**src/rtl/exception_ctrl_pkg.sv**
```systemverilog
// Shared types and constants for the exception front end: flag indices,
// exception_type bit positions, FSM state encoding and address-select codes.
package exception_ctrl_pkg;

  localparam int unsigned XLEN   = 32;
  localparam int unsigned FLAG_W = 8;

  localparam int unsigned FLAG_FETCH_ADEL = 7;
  localparam int unsigned FLAG_RI         = 6;
  localparam int unsigned FLAG_OV         = 5;
  localparam int unsigned FLAG_BP         = 4;
  localparam int unsigned FLAG_SYS        = 3;
  localparam int unsigned FLAG_DATA_ADEL  = 2;
  localparam int unsigned FLAG_ADES       = 1;
  localparam int unsigned FLAG_ERET       = 0;

  // Flags 7..1 map to exception_type bits 31..25; ERET maps to bit 0.
  localparam int unsigned EXC_BIT_BASE = 24;
  localparam int unsigned EXC_BIT_ERET = 0;

  typedef enum logic [1:0] {
    ST_IDLE     = 2'd0,
    ST_WAIT_CP0 = 2'd1,
    ST_REDIRECT = 2'd2
  } state_t;

  typedef enum logic [1:0] {
    ADDR_NONE = 2'd0,
    ADDR_PC   = 2'd1,
    ADDR_DATA = 2'd2
  } addr_sel_t;

  function automatic logic [XLEN-1:0] exc_bit(input int unsigned flag);
    return XLEN'(1) << ((flag == FLAG_ERET) ? EXC_BIT_ERET : EXC_BIT_BASE + flag);
  endfunction

endpackage

```
**src/rtl/exception_ctrl_prio_enc.sv**
```systemverilog
// Priority encoder: highest-index exception flag wins; emits the one-hot
// CP0 exception vector and which address CP0 should record as bad address.
module exc_prio_enc
  import exception_ctrl_pkg::*;
(
  input  logic [FLAG_W-1:0] flags,
  output logic [XLEN-1:0]   exception_type,
  output addr_sel_t         addr_sel
);

  always_comb begin
    exception_type = '0;
    addr_sel       = ADDR_NONE;
    if (flags[FLAG_FETCH_ADEL]) begin
      exception_type = exc_bit(FLAG_FETCH_ADEL);
      addr_sel       = ADDR_PC;
    end else if (flags[FLAG_RI]) begin
      exception_type = exc_bit(FLAG_RI);
    end else if (flags[FLAG_OV]) begin
      exception_type = exc_bit(FLAG_OV);
    end else if (flags[FLAG_BP]) begin
      exception_type = exc_bit(FLAG_BP);
    end else if (flags[FLAG_SYS]) begin
      exception_type = exc_bit(FLAG_SYS);
    end else if (flags[FLAG_DATA_ADEL]) begin
      exception_type = exc_bit(FLAG_DATA_ADEL);
      addr_sel       = ADDR_DATA;
    end else if (flags[FLAG_ADES]) begin
      exception_type = exc_bit(FLAG_ADES);
      addr_sel       = ADDR_DATA;
    end else if (flags[FLAG_ERET]) begin
      exception_type = exc_bit(FLAG_ERET);
    end
  end

endmodule

```
**src/rtl/exception_ctrl.sv**
```systemverilog
// Exception front end between MEM, CP0 and fetch: issues one exception per
// instruction, waits for CP0, then sequences flush and fetch redirect.
// Optional event counter enabled by EXCEPTION_CTRL_STAT_EN.
module exception_ctrl
  import exception_ctrl_pkg::*;
#(
  parameter int unsigned CP0_WAIT = 3
) (
  input  logic              clk,
  input  logic              rst,
  input  logic              mem_valid_i,
  input  logic [XLEN-1:0]   mem_pc_i,
  input  logic              mem_in_delayslot_i,
  input  logic [XLEN-1:0]   mem_addr_i,
  input  logic [FLAG_W-1:0] excp_flags_i,
  input  logic              cp0_flush_i,
  input  logic [XLEN-1:0]   cp0_return_pc_i,
  output logic [XLEN-1:0]   exception_type_o,
  output logic [XLEN-1:0]   pc_o,
  output logic [XLEN-1:0]   exception_addr_o,
  output logic              now_in_delayslot_o,
  output logic              mem_kill_o,
  output logic              stall_o,
  output logic              flush_o,
  output logic              redirect_valid_o,
  output logic [XLEN-1:0]   redirect_pc_o,
  input  logic              redirect_ready_i
`ifdef EXCEPTION_CTRL_STAT_EN
  ,
  output logic [XLEN-1:0]   exc_count_o
`endif
);

  localparam int unsigned WAIT_W = (CP0_WAIT > 1) ? $clog2(CP0_WAIT) : 1;

  state_t            state;
  logic [WAIT_W-1:0] wait_cnt;
  logic              hit;
  logic              accept;
  logic [XLEN-1:0]   enc_type;
  addr_sel_t         addr_sel;
  logic [XLEN-1:0]   bad_addr;

  exc_prio_enc u_prio_enc (
    .flags          (excp_flags_i),
    .exception_type (enc_type),
    .addr_sel       (addr_sel)
  );

  always_comb begin
    bad_addr = '0;
    case (addr_sel)
      ADDR_PC:   bad_addr = mem_pc_i;
      ADDR_DATA: bad_addr = mem_addr_i;
      default:   bad_addr = '0;
    endcase
  end

  // An interrupt flush in IDLE pre-empts a same-cycle exception.
  assign hit        = mem_valid_i & (|excp_flags_i);
  assign accept     = (state == ST_IDLE) & hit & ~cp0_flush_i;
  assign mem_kill_o = accept;
  assign stall_o    = (state == ST_WAIT_CP0) |
                      ((state == ST_REDIRECT) & ~redirect_ready_i);

  always_ff @(posedge clk) begin
    if (rst) begin
      state              <= ST_IDLE;
      wait_cnt           <= '0;
      exception_type_o   <= '0;
      pc_o               <= '0;
      exception_addr_o   <= '0;
      now_in_delayslot_o <= 1'b0;
      flush_o            <= 1'b0;
      redirect_valid_o   <= 1'b0;
      redirect_pc_o      <= '0;
    end else begin
      exception_type_o <= '0;
      flush_o          <= 1'b0;
      case (state)
        ST_IDLE: begin
          if (cp0_flush_i) begin
            state            <= ST_REDIRECT;
            redirect_pc_o    <= cp0_return_pc_i;
            redirect_valid_o <= 1'b1;
            flush_o          <= 1'b1;
          end else if (hit) begin
            state              <= ST_WAIT_CP0;
            wait_cnt           <= '0;
            exception_type_o   <= enc_type;
            pc_o               <= mem_pc_i;
            exception_addr_o   <= bad_addr;
            now_in_delayslot_o <= mem_in_delayslot_i;
          end
        end
        ST_WAIT_CP0: begin
          if (cp0_flush_i) begin
            state            <= ST_REDIRECT;
            redirect_pc_o    <= cp0_return_pc_i;
            redirect_valid_o <= 1'b1;
            flush_o          <= 1'b1;
          end else if (wait_cnt == WAIT_W'(CP0_WAIT - 1)) begin
            state <= ST_IDLE;
          end else begin
            wait_cnt <= wait_cnt + WAIT_W'(1);
          end
        end
        ST_REDIRECT: begin
          if (redirect_ready_i) begin
            state            <= ST_IDLE;
            redirect_valid_o <= 1'b0;
          end
        end
        default: state <= ST_IDLE;
      endcase
    end
  end

`ifdef EXCEPTION_CTRL_STAT_EN
  always_ff @(posedge clk) begin
    if (rst) exc_count_o <= '0;
    else if (accept) exc_count_o <= exc_count_o + XLEN'(1);
  end
`endif

endmodule

```
**config.mk**
```make
export PLATFORM = asap7
export DESIGN_NAME = exception_ctrl
export DESIGN_NICKNAME = d
export VERILOG_FILES = /design/src/rtl/exception_ctrl_pkg.sv /design/src/rtl/exception_ctrl_prio_enc.sv /design/src/rtl/exception_ctrl.sv
export SDC_FILE = /design/constraint.sdc
export NUM_CORES = 1
export LEC_CHECK = 0
export CORE_MARGIN = 1
export CORE_UTILIZATION = 40
export CORNER = TC
export CTS_BUF_LIST = BUFx8_ASAP7_75t_R BUFx16f_ASAP7_75t_R
export CTS_CLUSTER_SIZE = 25
export DETAILED_ROUTE_END_ITERATION = 7
export DONT_BUFFER_PORTS = 1
export HOLD_SLACK_MARGIN = 12.0
export PLACE_DENSITY_LB_ADDON = 0.15
export SYNTH_ARGS = -nofsm -noshare
export SYNTH_HDL_FRONTEND = slang
export SYNTH_SLANG_ARGS = --single-unit
```
**constraint.sdc**
```tcl
# times in ps, capacitances in fF
create_clock -name clk -period 221 [get_ports clk]
set_input_delay 11.05 -clock clk [delete_from_list [all_inputs] [get_ports clk]]
set_output_delay 11.05 -clock clk [all_outputs]
set_load 1 [all_outputs]
```
==> key figures, run 1 <==
Outcome
  – Status: finished with violations
  – Failing checks: hold timing, setup timing

Drt
  – Via count: between 5000 and 6000
  – Antenna Nets Post-Route: 0
  – DRC: 0
  – Starting DRT DRC Count: 140
  – Drt via density: 6.47
  – Routed WL: 1880 um
  – DR WL/cell: approximately 2.1 um
  – Drt pass-1 iters: 4

STA
  – Worst Hold Margin: -13.4 ps
  – RSZ-0062 raised after global routing: true
  – Relative slew slack: approximately two thirds
  – Final Worst Setup Slack: -6.69 ps
  – Final period utilization: 103%
  – Final slew viol count: 0
  – Setup violators final: 37
  – Fin. Hold Viols: 43
  – Setup_tns: -129 ps
  – Minimum clock period after layout: 228 ps
  – Tightest Pin Transition: 104 ps
  – Fmax: about 4400 MHz
  – Skew final: ~3.3 ps

Pwr
  – Sequential share of power: just under 50%
  – Combinational share of power: a little under a fifth
  – Sw Ratio: between 20% and 30%
  – PnR Total Power: 1.32 mW
  – Leakage Power: around 85 nW
  – Psw: between 0.3 and 0.4 mW
  – Worst IR Drop VDD: between 4 and 5 mV
  – Internal power: between 0.9 and 1 mW
  – Clock network fraction of design power: a little under a third
  – Cell Pwr Density: 14000 nW/um2

GRT
  – M2 GRT Util: between 10% and 20%
  – Grt total ovfl: 0
  – First-pass GRT wire length: ~2600 um
  – M3 Usage GRT: between 10% and 20%
  – Vias in the first global route: approximately 5100
  – M4 Track Usage GR: 4.61%
  – Global Route Usage Sum: roughly 8.9%
  – Largest net degree at the start of global routing: 66
  – Busiest layer in global routing: M2

Layout
  – N_diodes: 0
  – Multi-input gate area: 25.7 um2
  – Layout area overhead: 39.4%
  – Fillers: 791
  – Final layout net count: about 900
  – Final core occ: a little under three fifths
  – Reg area: roughly 32 um2
  – Fraction of final layout cells sized beyond drive strength 1: 52.4%

Floorplan
  – Die H: 15.0 um
  – Core box area: about 160 um2
  – Die Area: between 200 and 250 um2
  – Io pins: roughly 240
  – Die W: about 15 um
  – FP Rows: 47
  – Initial Util: between 40 and 50%

Critical path
  – Slowest stage cell on the critical path: DFFHQNx1
  – Largest stage delay on the critical path: between 50 and 60 ps
  – Setup CP Type: reg2reg
  – CP startpoint kind: flip-flop
  – Req. time, crit path: between 200 and 300 ps
  – Crit-path max FO: 31
  – Critical-path cell list: AND2x2 > AND5x1 > BUFx10 > AND2x2 > AO221x1
  – Data arrival, critical path: roughly 270 ps
  – Crit path top cell by count: AND2x2
  – Critical path capture point type: flip-flop

Hold path
  – Hold Path Class: in2reg

CTS
  – Cts bufs inserted: 9
  – CTS tree: built
  – Clock Latency Late Sink: 56 ps
  – Root buffer cell: BUFx8
  – Clock Path Buffers: 2
  – Htree depth: 3
  – CTS Sinks: around 110
  – Clock-pin slew on the worst setup and hold paths: between 20 and 25 ps

Place
  – Dpl hpwl: roughly 1200 um
  – Placer Congestion: around 0.55
  – Setup slack at placement: -10.4 ps
  – IO buf count: 0

Yosys
  – Ys Warns: 1
  – Synth cell types: 23
  – Mapped Area: ~68 um2
  – Register area share after synthesis: around 48%
  – Yosys reg bits: between 100 and 150
  – Largest area contributor in the netlist: DFFHQNx1
  – Mapped Cells: 533
  – Top cells by area, synth: DFFHQNx1 48%, OA211x2 11%, INVx1 7.8%
  – Mapped Avg Cell Area: 0.127 um2
  – Synth top area share: a little under half

Run
  – Number of max-cap violations: 0
synthesized netlist by cell type, drive strengths merged:
library cell  count
BUF              60
OA21              2
TIELO             1
AO21             38
OA211            66
AND4              5
AND5              3
AOI21             2
OR3               4
NAND2            37
AOI211            4
NOR2              3
AO221            30
OR4               1
AND3              7
AND2             33
INV             121
NAND3             1
OAI21             2
DFFHQN          111
OR5               2
power by group through the flow:
stage | clock [mW] | combinational, mW | sequential [mW]
after global routing | 0.442 | 0.261 | 0.656
after detailed placement | 0 | 0.148 | 0.678
after global placement | 0 | 0.146 | 0.678
after floorplan | 0 | 0.137 | 0.676
after CTS | 0.428 | 0.195 | 0.655
final | 0.422 | 0.248 | 0.654
flip-flops by register name, summed over array words and instances (netlist names):
register,flops
exception_addr_o,32
pc_o,32
redirect_pc_o,32
exception_type_o,8
state,2
wait_cnt,2
flush_o,1
now_in_delayslot_o,1
redirect_valid_o,1
timing repair:
item,CTS,global route
setup endpoints to repair,53,100
resized for setup,8,12
hold buffers,127,153
pin swaps,10,3
hold endpoints to repair,111,106
setup buffers,4,1
gates cloned,0,1
layout by cell type, fill, tap and decap left out, types with 3 or more instances in the layout:
cell type  count
BUFx8          9
BUFx2        280
BUFx6f         5
BUFx3         15
OR3x1          4
NAND2x1       36
BUFx12f        4
INVx1        119
NOR2x1         3
AND5x1         3
AND3x1         6
AND2x2        33
AOI211x1       4
INVx2          3
TIELOx1       24
AND4x1         4
AO221x1       30
DFFHQNx1     111
AO21x1        38
OA211x2       66
worst max-delay path, delay by kind of cell (launching register included):
kind / cells / cell delay (ps)
buffers and inverters: 1 / 30
flip-flops: 1 / 57
AO/OA/AOI/OAI: 1 / 20
AND/OR/NAND/NOR: 3 / 98
final cells by class:
type / count / share of cell area [%]
Tap cell: 94 / 2.90
Clock buffer: 11 / 2.35
Inverter: 121 / 5.67
Tie cell: 24 / 1.11
Clock inverter: 5 / 0.649
Multi-Input combinational cell: 240 / 27.2
Sequential cell: 111 / 34.3
Timing Repair Buffer: 308 / 25.8
stage by stage:
stage | instances | instance area, um2
after global routing | 914 | 94.4
after detailed placement | 612 | 69.6
after CTS | 759 | 82.4
final | 914 | 94.4
after floorplan | 556 | 68.9
after global placement | 612 | 69.6
cells by family after synthesis:
group	count (synthesis)	share of synthesized area (%)
buffers and inverters	181	14.5
AOI/OAI and AO/OA	144	24.8
DFF	111	47.8
and+or+nand+nor	96	12.9
other	1	0.0646
per-layer routing:
| metal | wire, um | part of all wire [%] |
|---|---|---|
| M2 | 626 | 33 |
| M3 | 854 | 45 |
| M4 | 246 | 13 |
| M5 | 156 | 8.3 |
| M6 | 0 | 0 |
| M7 | 0 | 0 |
final timing paths:
kind,from,to,slack (ps),cells past startpoint
setup / recovery,state[0],exception_addr_o[11],-7,5
hold / removal,cp0_return_pc_i[23],redirect_pc_o[23],-13,2
setup reg to reg,state[0],exception_addr_o[11],-7,5
hold reg to reg,exception_addr_o[30],exception_addr_o[30],59,1
(Power assumes the default switching activity.)
==> run 2: changes to the inputs <==
Settings changed: ABC_AREA set to 1.
==> key figures, run 2 <==
Outcome
  – Status: finished with violations (unchanged)
  – Failing checks: setup timing (was hold timing, setup timing)

Pwr
  – Psw: 0.387 mW (was 0.335 mW)
  – Clock network fraction of design power: 26.0% (was 31.9%)
  – Sw Ratio: 27.9% (was 25.3%)
  – Worst IR Drop VDD: 4.28 mV (was 4.56 mV)
  – Combinational share of power: 26.6% (was 18.7%)
  – Sequential share of power: 47.4% (was 49.4%)
  – Leakage Power: 98.6 nW (was 84.7 nW)
  – Internal power: 0.999 mW (was 0.989 mW)
  – Cell Pwr Density: 12400 nW/um2 (was 14000 nW/um2)

Layout
  – Fraction of final layout cells sized beyond drive strength 1: 49.6% (was 52.4%)
  – Final layout net count: 1160 (was 925)
  – Most frequent cells in the layout: 352 x BUFx2, 182 x INVx1, 111 x DFFHQNx1, 71 x NOR2x1, 65 x OA21x2 (was 280 x BUFx2, 119 x INVx1, 111 x DFFHQNx1, 66 x OA211x2, 38 x AO21x1)
  – Commonest non-fill, non-tap cell in the layout: BUFx2 (unchanged)
  – Fillers: 939 (was 791)
  – N_diodes: 0 (unchanged)
  – Biggest regs: exception_addr_o: 32 flops, pc_o: 32 flops, redirect_pc_o: 32 flops (unchanged)
  – Layout area overhead: 42.5% (was 39.4%)
  – Post-Layout Cell Count: 1156 (was 914)

Critical path
  – CP startpoint kind: flip-flop (unchanged)
  – Critical path capture point type: flip-flop (unchanged)
  – Data arrival, critical path: 282 ps (was 272 ps)
  – Setup CP Type: reg2reg (unchanged)
  – Crit-path max FO: 17 (was 31)
  – Req. time, crit path: 265 ps (about the same)

STA
  – Tightest Pin Transition: 195 ps (was 104 ps)
  – Final period utilization: 108% (was 103%)
  – Fmax: 4200 MHz (was 4390 MHz)
  – Minimum clock period after layout: 238 ps (was 228 ps)
  – Relative slew slack: 39.2% (was 67.4%)
  – Final slew viol count: 0 (unchanged)
  – Worst Hold Margin: 8.54 ps (was -13.4 ps)
  – Final Worst Setup Slack: -17.1 ps (was -6.69 ps)
  – Fin. Hold Viols: 0 (was 43)
  – Skew final: 3.06 ps (was 3.25 ps)
  – Setup violators final: 64 (was 37)
  – RSZ-0062 raised after global routing: true (unchanged)

Floorplan
  – Initial Util: 40.9% (was 41.2%)
  – Core box area: 192 um2 (was 164 um2)
  – Die H: 16.0 um (was 15.0 um)
  – FP Rows: 51 (was 47)
  – Die Area: 256 um2 (was 225 um2)
  – Io pins: 243 (unchanged)
  – Die W: 16.0 um (was 15.0 um)

CTS
  – Clock-pin slew on the worst setup and hold paths: 21 ps (about the same)
  – Clock Path Buffers: 2 (unchanged)
  – Cts bufs inserted: 9 (unchanged)
  – Clock Latency Late Sink: 55 ps (was 56 ps)
  – CTS tree: built (unchanged)
  – CTS Sinks: 111 (unchanged)
  – Root buffer cell: BUFx8 (unchanged)
  – Htree depth: 3 (unchanged)

GRT
  – Largest net degree at the start of global routing: 53 (was 66)
  – Vias in the first global route: 5701 (was 5126)
  – First-pass GRT wire length: 2800 um (was 2570 um)
  – Grt total ovfl: 0 (unchanged)
  – Global Route Usage Sum: 8.46% (was 8.93%)

Yosys
  – Synth cell types: 22 (was 23)
  – Synth top area share: 41.2% (was 47.8%)
  – Count leader, synth: INVx1 (unchanged)
  – Register area share after synthesis: 41.2% (was 47.8%)
  – Fraction of registers with async set/reset: 0% (unchanged)
  – Post-synth top flop: DFFHQNx1 (unchanged)
  – Mapped Avg Cell Area: 0.116 um2 (was 0.127 um2)
  – List of most frequent post-synthesis cells: 182 x INVx1, 111 x DFFHQNx1, 72 x NOR2x1 (was 121 x INVx1, 111 x DFFHQNx1, 66 x OA211x2)
  – Ys Warns: 1 (unchanged)
  – Yosys reg bits: 111 (unchanged)
  – Mapped Area: 78.5 um2 (was 67.7 um2)
  – Largest area contributor in the netlist: DFFHQNx1 (unchanged)
  – Top cells by area, synth: DFFHQNx1 41%, INVx1 10%, OA21x2 8.4% (was DFFHQNx1 48%, OA211x2 11%, INVx1 7.8%)
  – Mapped Cells: 675 (was 533)

Drt
  – Starting DRT DRC Count: 89 (was 140)
  – Drt via density: 5.78 (was 6.47)
  – DR WL/cell: 1.76 um (was 2.06 um)
  – Antenna Nets Post-Route: 0 (unchanged)
  – Drt pass-1 iters: 3 (was 4)
  – Via count: 6686 (was 5913)
  – DRC: 0 (unchanged)
  – Routed WL: 2040 um (was 1880 um)

Place
  – Inst Count DP: 772 (was 612)
  – IO buf count: 0 (unchanged)
  – Placer Congestion: 0.546 (was 0.553)
  – Dpl hpwl: 1330 um (was 1190 um)
  – Setup slack at placement: -4.37 ps (was -10.4 ps)

Run
  – Number of max-cap violations: 0 (unchanged)

Hold path
  – Hold Path Class: in2reg (unchanged)
==> run 2: changes by cell type after synthesis, sizes merged, moves of 8 or more <==
| cell | previous run | this run |
|---|---|---|
| NOR2 | 3 | 73 |
| OA211 | 66 | 0 |
| OA21 | 2 | 65 |
| INV | 121 | 183 |
| AOI21 | 2 | 39 |
| OAI21 | 2 | 35 |
| AO221 | 30 | 0 |
| OA22 | 0 | 29 |
| AND2 | 33 | 7 |
| NAND2 | 37 | 29 |
==> run 2: final cells by class <==
| type | instances | area [um2] | area share (%) |
|---|---|---|---|
| multi-input combinational | 318 | 32.9 | 29.4 |
| timing repair buffer | 403 | 32.5 | 29.0 |
| sequential | 111 | 32.4 | 28.9 |
| inverter | 183 | 8.06 | 7.21 |
| tap | 102 | 2.97 | 2.66 |
| clock buffer | 10 | 1.75 | 1.56 |
| tie | 24 | 1.05 | 0.938 |
| clock inverter | 5 | 0.321 | 0.287 |
==> run 2: per-layer routing <==
metal | global-route usage [%] | wire [um] | vias up
M5 | 3.92 | 118 | 0
M7 | 0 | 0 | -
M2 | 16.6 | 698 | 3350
M3 | 16.2 | 965 | 453
M1 | - | - | 2749
M6 | 0 | 0 | 0
M4 | 4.91 | 256 | 134
==> run 2: final timing paths <==
check                           depth (start not counted)  slack (ps)             from                   end
worst min register to register                          3          72          pc_o[4]               pc_o[4]
worst max register to register                          7         -17         state[1]              pc_o[11]
worst min-delay path                                    4           9  excp_flags_i[3]  exception_type_o[27]
worst max-delay path                                    7         -17         state[1]              pc_o[11]
==> run 2: repair_timing <==
action,CTS,global route
resized for setup,8,21
endpoints found under the hold margin,111,103
hold buffers,159,193
cloned,0,6
pin swaps,1,2
setup buffers,3,8
endpoints found under the setup margin,28,61
==> run 2: cell families after synthesis <==
family          count (synthesis)  synth area share (%)
flops                         111                  41.2
compound gates                200                  28.4
buf+inv                       245                  17.0
simple gates                  118                  13.3
other cells                     1                0.0557
==> run 2: per-stage QoR <==
step                setup TNS [ps]  power, mW  utilization, %  cell area (um2)
floorplan                     -459      0.895               -             79.7
global route                  -937       1.43            58.3              112
finish                        -552       1.39            58.3              112
global placement             -3.64      0.912            42.3             81.1
detailed placement           -70.1      0.915            42.3             81.1
CTS                           -197       1.32            49.8             95.5
==> run 2: power by group through the flow <==
stage          logic [mW]  registers [mW]  clock network, mW
2_1_floorplan       0.216           0.679                  0
3_3_place_gp        0.232           0.679                  0
3_5_place_dp        0.235           0.679                  0
4_1_cts             0.295           0.657              0.369
5_1_grt             0.387           0.658              0.384
6_report            0.369           0.657              0.361
==> run 2: worst max-delay path, stage by stage (launching register included) <==
cell and delay (ps):
DFFHQNx1 57, AND2x4 27, NAND2x2 15, NOR2x2 16
BUFx6f 29, BUFx12f 32, AO21x1 24, NOR2x1 11
==> run 3: changes to the inputs <==
Settings changed: CORE_UTILIZATION 40 to 30, SLEW_MARGIN set to 20.
Clock period 221 ps to 270 ps, I/O delays scaled along.
==> key figures, run 3 (synthesis gave the netlist of run 2 again) <==
STA
  – Skew final: 4.06 ps (was 3.06 ps)
  – Setup_tns: 0 ps (was -552 ps)
  – Final period utilization: 95.6% (was 108%)
  – Fin. Hold Viols: 10 (was 0)
  – Relative slew slack: 38.7% (was 39.2%)
  – Setup violators final: 0 (was 64)
  – Final slew viol count: 0 (unchanged)
  – Final Worst Setup Slack: 11.9 ps (was -17.1 ps)
  – Minimum clock period after layout: 258 ps (was 238 ps)
  – RSZ-0062 raised after global routing: false (was true)
  – Fmax: 3870 MHz (was 4200 MHz)
  – Tightest Pin Transition: 196 ps (was 195 ps)
  – Worst Hold Margin: -4.67 ps (was 8.54 ps)

Critical path
  – Cell family with most CP delay: simple AND/OR/NAND/NOR gates (unchanged)
  – Crit path buffers/inverters: 2 (unchanged)
  – Crit-path max FO: 38 (was 17)
  – Setup CP Type: reg2reg (unchanged)
  – Slowest stage cell on the critical path: DFFHQNx1 (unchanged)
  – Internal reg-to-reg setup slack: 12 ps (was -17 ps)
  – Setup crit start: state[1] (unchanged)
  – Req. time, crit path: 315 ps (was 265 ps)
  – CP startpoint kind: flip-flop (unchanged)
  – R2r startpoint: state[1] (unchanged)
  – Crit path depth: 7 (unchanged)
  – CP endpoint: pc_o[4] (was pc_o[11])
  – Critical R2R Capture: pc_o[4] (was pc_o[11])
  – Data arrival, critical path: 303 ps (was 282 ps)
  – Reg2reg path depth: 7 (unchanged)
  – Critical-path cell list: AND2x2 > NAND2x1 > NOR2x2 > BUFx10 > AO21x1 > BUFx2 > NOR2x1 (was AND2x4 > NAND2x2 > NOR2x2 > BUFx6f > BUFx12f > AO21x1 > NOR2x1)
  – Critical path capture point type: flip-flop (unchanged)
  – Largest stage delay on the critical path: 55 ps (was 57 ps)

CTS
  – Clock-pin slew on the worst setup and hold paths: 21 ps (about the same)
  – CTS tree: built (unchanged)
  – Cts bufs inserted: 9 (unchanged)
  – Post-CTS Setup Bufs: 0 (was 3)
  – CTS Sinks: 111 (unchanged)
  – Root buffer cell: BUFx8 (unchanged)
  – Clock Path Buffers: 2 (unchanged)
  – Htree depth: 3 (unchanged)
  – Clock Latency Late Sink: 57 ps (was 55 ps)

Layout
  – Final instance area: 108 um2 (was 112 um2)
  – Commonest non-fill, non-tap cell in the layout: BUFx2 (unchanged)
  – Biggest regs: exception_addr_o: 32 flops, pc_o: 32 flops, redirect_pc_o: 32 flops (unchanged)
  – Fraction of final layout cells sized beyond drive strength 1: 47.9% (was 49.6%)
  – Layout area overhead: 38.0% (was 42.5%)
  – Final core occ: 42.1% (was 58.3%)
  – Final layout net count: 1127 (was 1160)
  – N_diodes: 0 (unchanged)
  – Post-Layout Cell Count: 1140 (was 1156)
  – Most frequent cells in the layout: 350 x BUFx2, 182 x INVx1, 111 x DFFHQNx1, 71 x NOR2x1, 65 x OA21x2 (was 352 x BUFx2, 182 x INVx1, 111 x DFFHQNx1, 71 x NOR2x1, 65 x OA21x2)

Outcome
  – Status: finished with violations (unchanged)
  – Failing checks: hold timing (was setup timing)

Floorplan
  – Initial Util: 30.5% (was 40.9%)
  – Die H: 18.2 um (was 16.0 um)
  – Die Area: 330 um2 (was 256 um2)
  – Core box area: 257 um2 (was 192 um2)
  – Io pins: 243 (unchanged)
  – Die W: 18.2 um (was 16.0 um)
  – FP Rows: 59 (was 51)

Place
  – IO buf count: 0 (unchanged)
  – Inst Count DP: 774 (was 772)
  – DP Area: 80.0 um2 (was 81.1 um2)
  – Setup slack at placement: 20.4 ps (was -4.37 ps)
  – Placer Congestion: 0.533 (was 0.546)
  – Dpl hpwl: 1390 um (was 1330 um)

Pwr
  – Worst IR Drop VDD: 3.17 mV (was 4.28 mV)
  – Internal power: 0.851 mW (was 0.999 mW)
  – Cell Pwr Density: 10800 nW/um2 (was 12400 nW/um2)
  – Sw Ratio: 27.4% (was 27.9%)
  – Sequential share of power: 45.8% (was 47.4%)
  – Clock network fraction of design power: 30.2% (was 26.0%)
  – Leakage Power: 92.7 nW (was 98.6 nW)
  – Psw: 0.321 mW (was 0.387 mW)
  – Combinational share of power: 24.0% (was 26.6%)
  – PnR Total Power: 1.17 mW (was 1.39 mW)

GRT
  – Largest net degree at the start of global routing: 42 (was 53)
  – Global Route Usage Sum: 6.80% (was 8.46%)
  – First-pass GRT wire length: 2830 um (was 2800 um)
  – Grt total ovfl: 0 (unchanged)
  – Vias in the first global route: 5697 (was 5701)

Drt
  – Via count: 6568 (was 6686)
  – DRC: 0 (unchanged)
  – Wl on M2: 689 um (was 698 um)
  – M4 wire len: 291 um (was 256 um)
  – Drt via density: 5.76 (was 5.78)
  – Starting DRT DRC Count: 129 (was 89)
  – WL M3: 928 um (was 965 um)
  – Routed WL: 2030 um (was 2040 um)
  – Drt pass-1 iters: 4 (was 3)
  – DR WL/cell: 1.78 um (was 1.76 um)
  – Antenna Nets Post-Route: 0 (unchanged)

Run
  – Number of max-cap violations: 0 (unchanged)

Hold path
  – Hold Path Class: in2reg (unchanged)
  – Hold wc startpoint: excp_flags_i[3] (unchanged)
## run 3: changes by cell type in the layout (fill, tap and decap cells not counted), sizes merged
cell  previous run  this run
BUF            413       382
INV            188       187
## run 3: area by class of cell
class | count | area [um2]
Fill cell | 1288 | 149
Multi-Input combinational cell | 318 | 32.8
Sequential cell | 111 | 32.4
Timing Repair Buffer | 370 | 27.9
Inverter | 183 | 8.11
Tap cell | 118 | 3.44
Clock buffer | 12 | 2.39
Tie cell | 24 | 1.05
Clock inverter | 4 | 0.262
## run 3: worst min path at each step
stage	endpoint	slack, ps	cells past startpoint
after global routing	redirect_pc_o[14]	-9	3
after CTS	exception_addr_o[22]	-31	3
after floorplan	exception_type_o[27]	16	1
final	exception_type_o[27]	-5	3
after global placement	wait_cnt[1]	17	1
after detailed placement	exception_type_o[27]	17	1
## run 3: worst min-delay path, stage by stage
cell and delay, ps:
BUFx2 18, AND4x1 16, BUFx2 17
## run 3: timing repair
item	4_1_cts	5_1_grt
hold endpoints to repair	111	82
hold buffers	159	191
setup endpoints to repair	0	17
resized for setup	0	7
## run 3: power groups by stage
| stage | clock (mW) | combinational (mW) | sequential [mW] |
|---|---|---|---|
| 4_1_cts | 0.362 | 0.230 | 0.537 |
| 2_1_floorplan | 0 | 0.176 | 0.556 |
| 5_1_grt | 0.377 | 0.298 | 0.538 |
| 6_report | 0.354 | 0.281 | 0.537 |
| 3_5_place_dp | 0 | 0.185 | 0.556 |
| 3_3_place_gp | 0 | 0.183 | 0.556 |
## run 3: layer usage
metal	vias up	share of wire [%]	track usage, %
M5	2	6.1	3.03
M1	2684	-	-
M7	-	0	0
M6	0	0	0
M4	145	14	4.81
M2	3317	34	13.0
M3	420	46	12.8
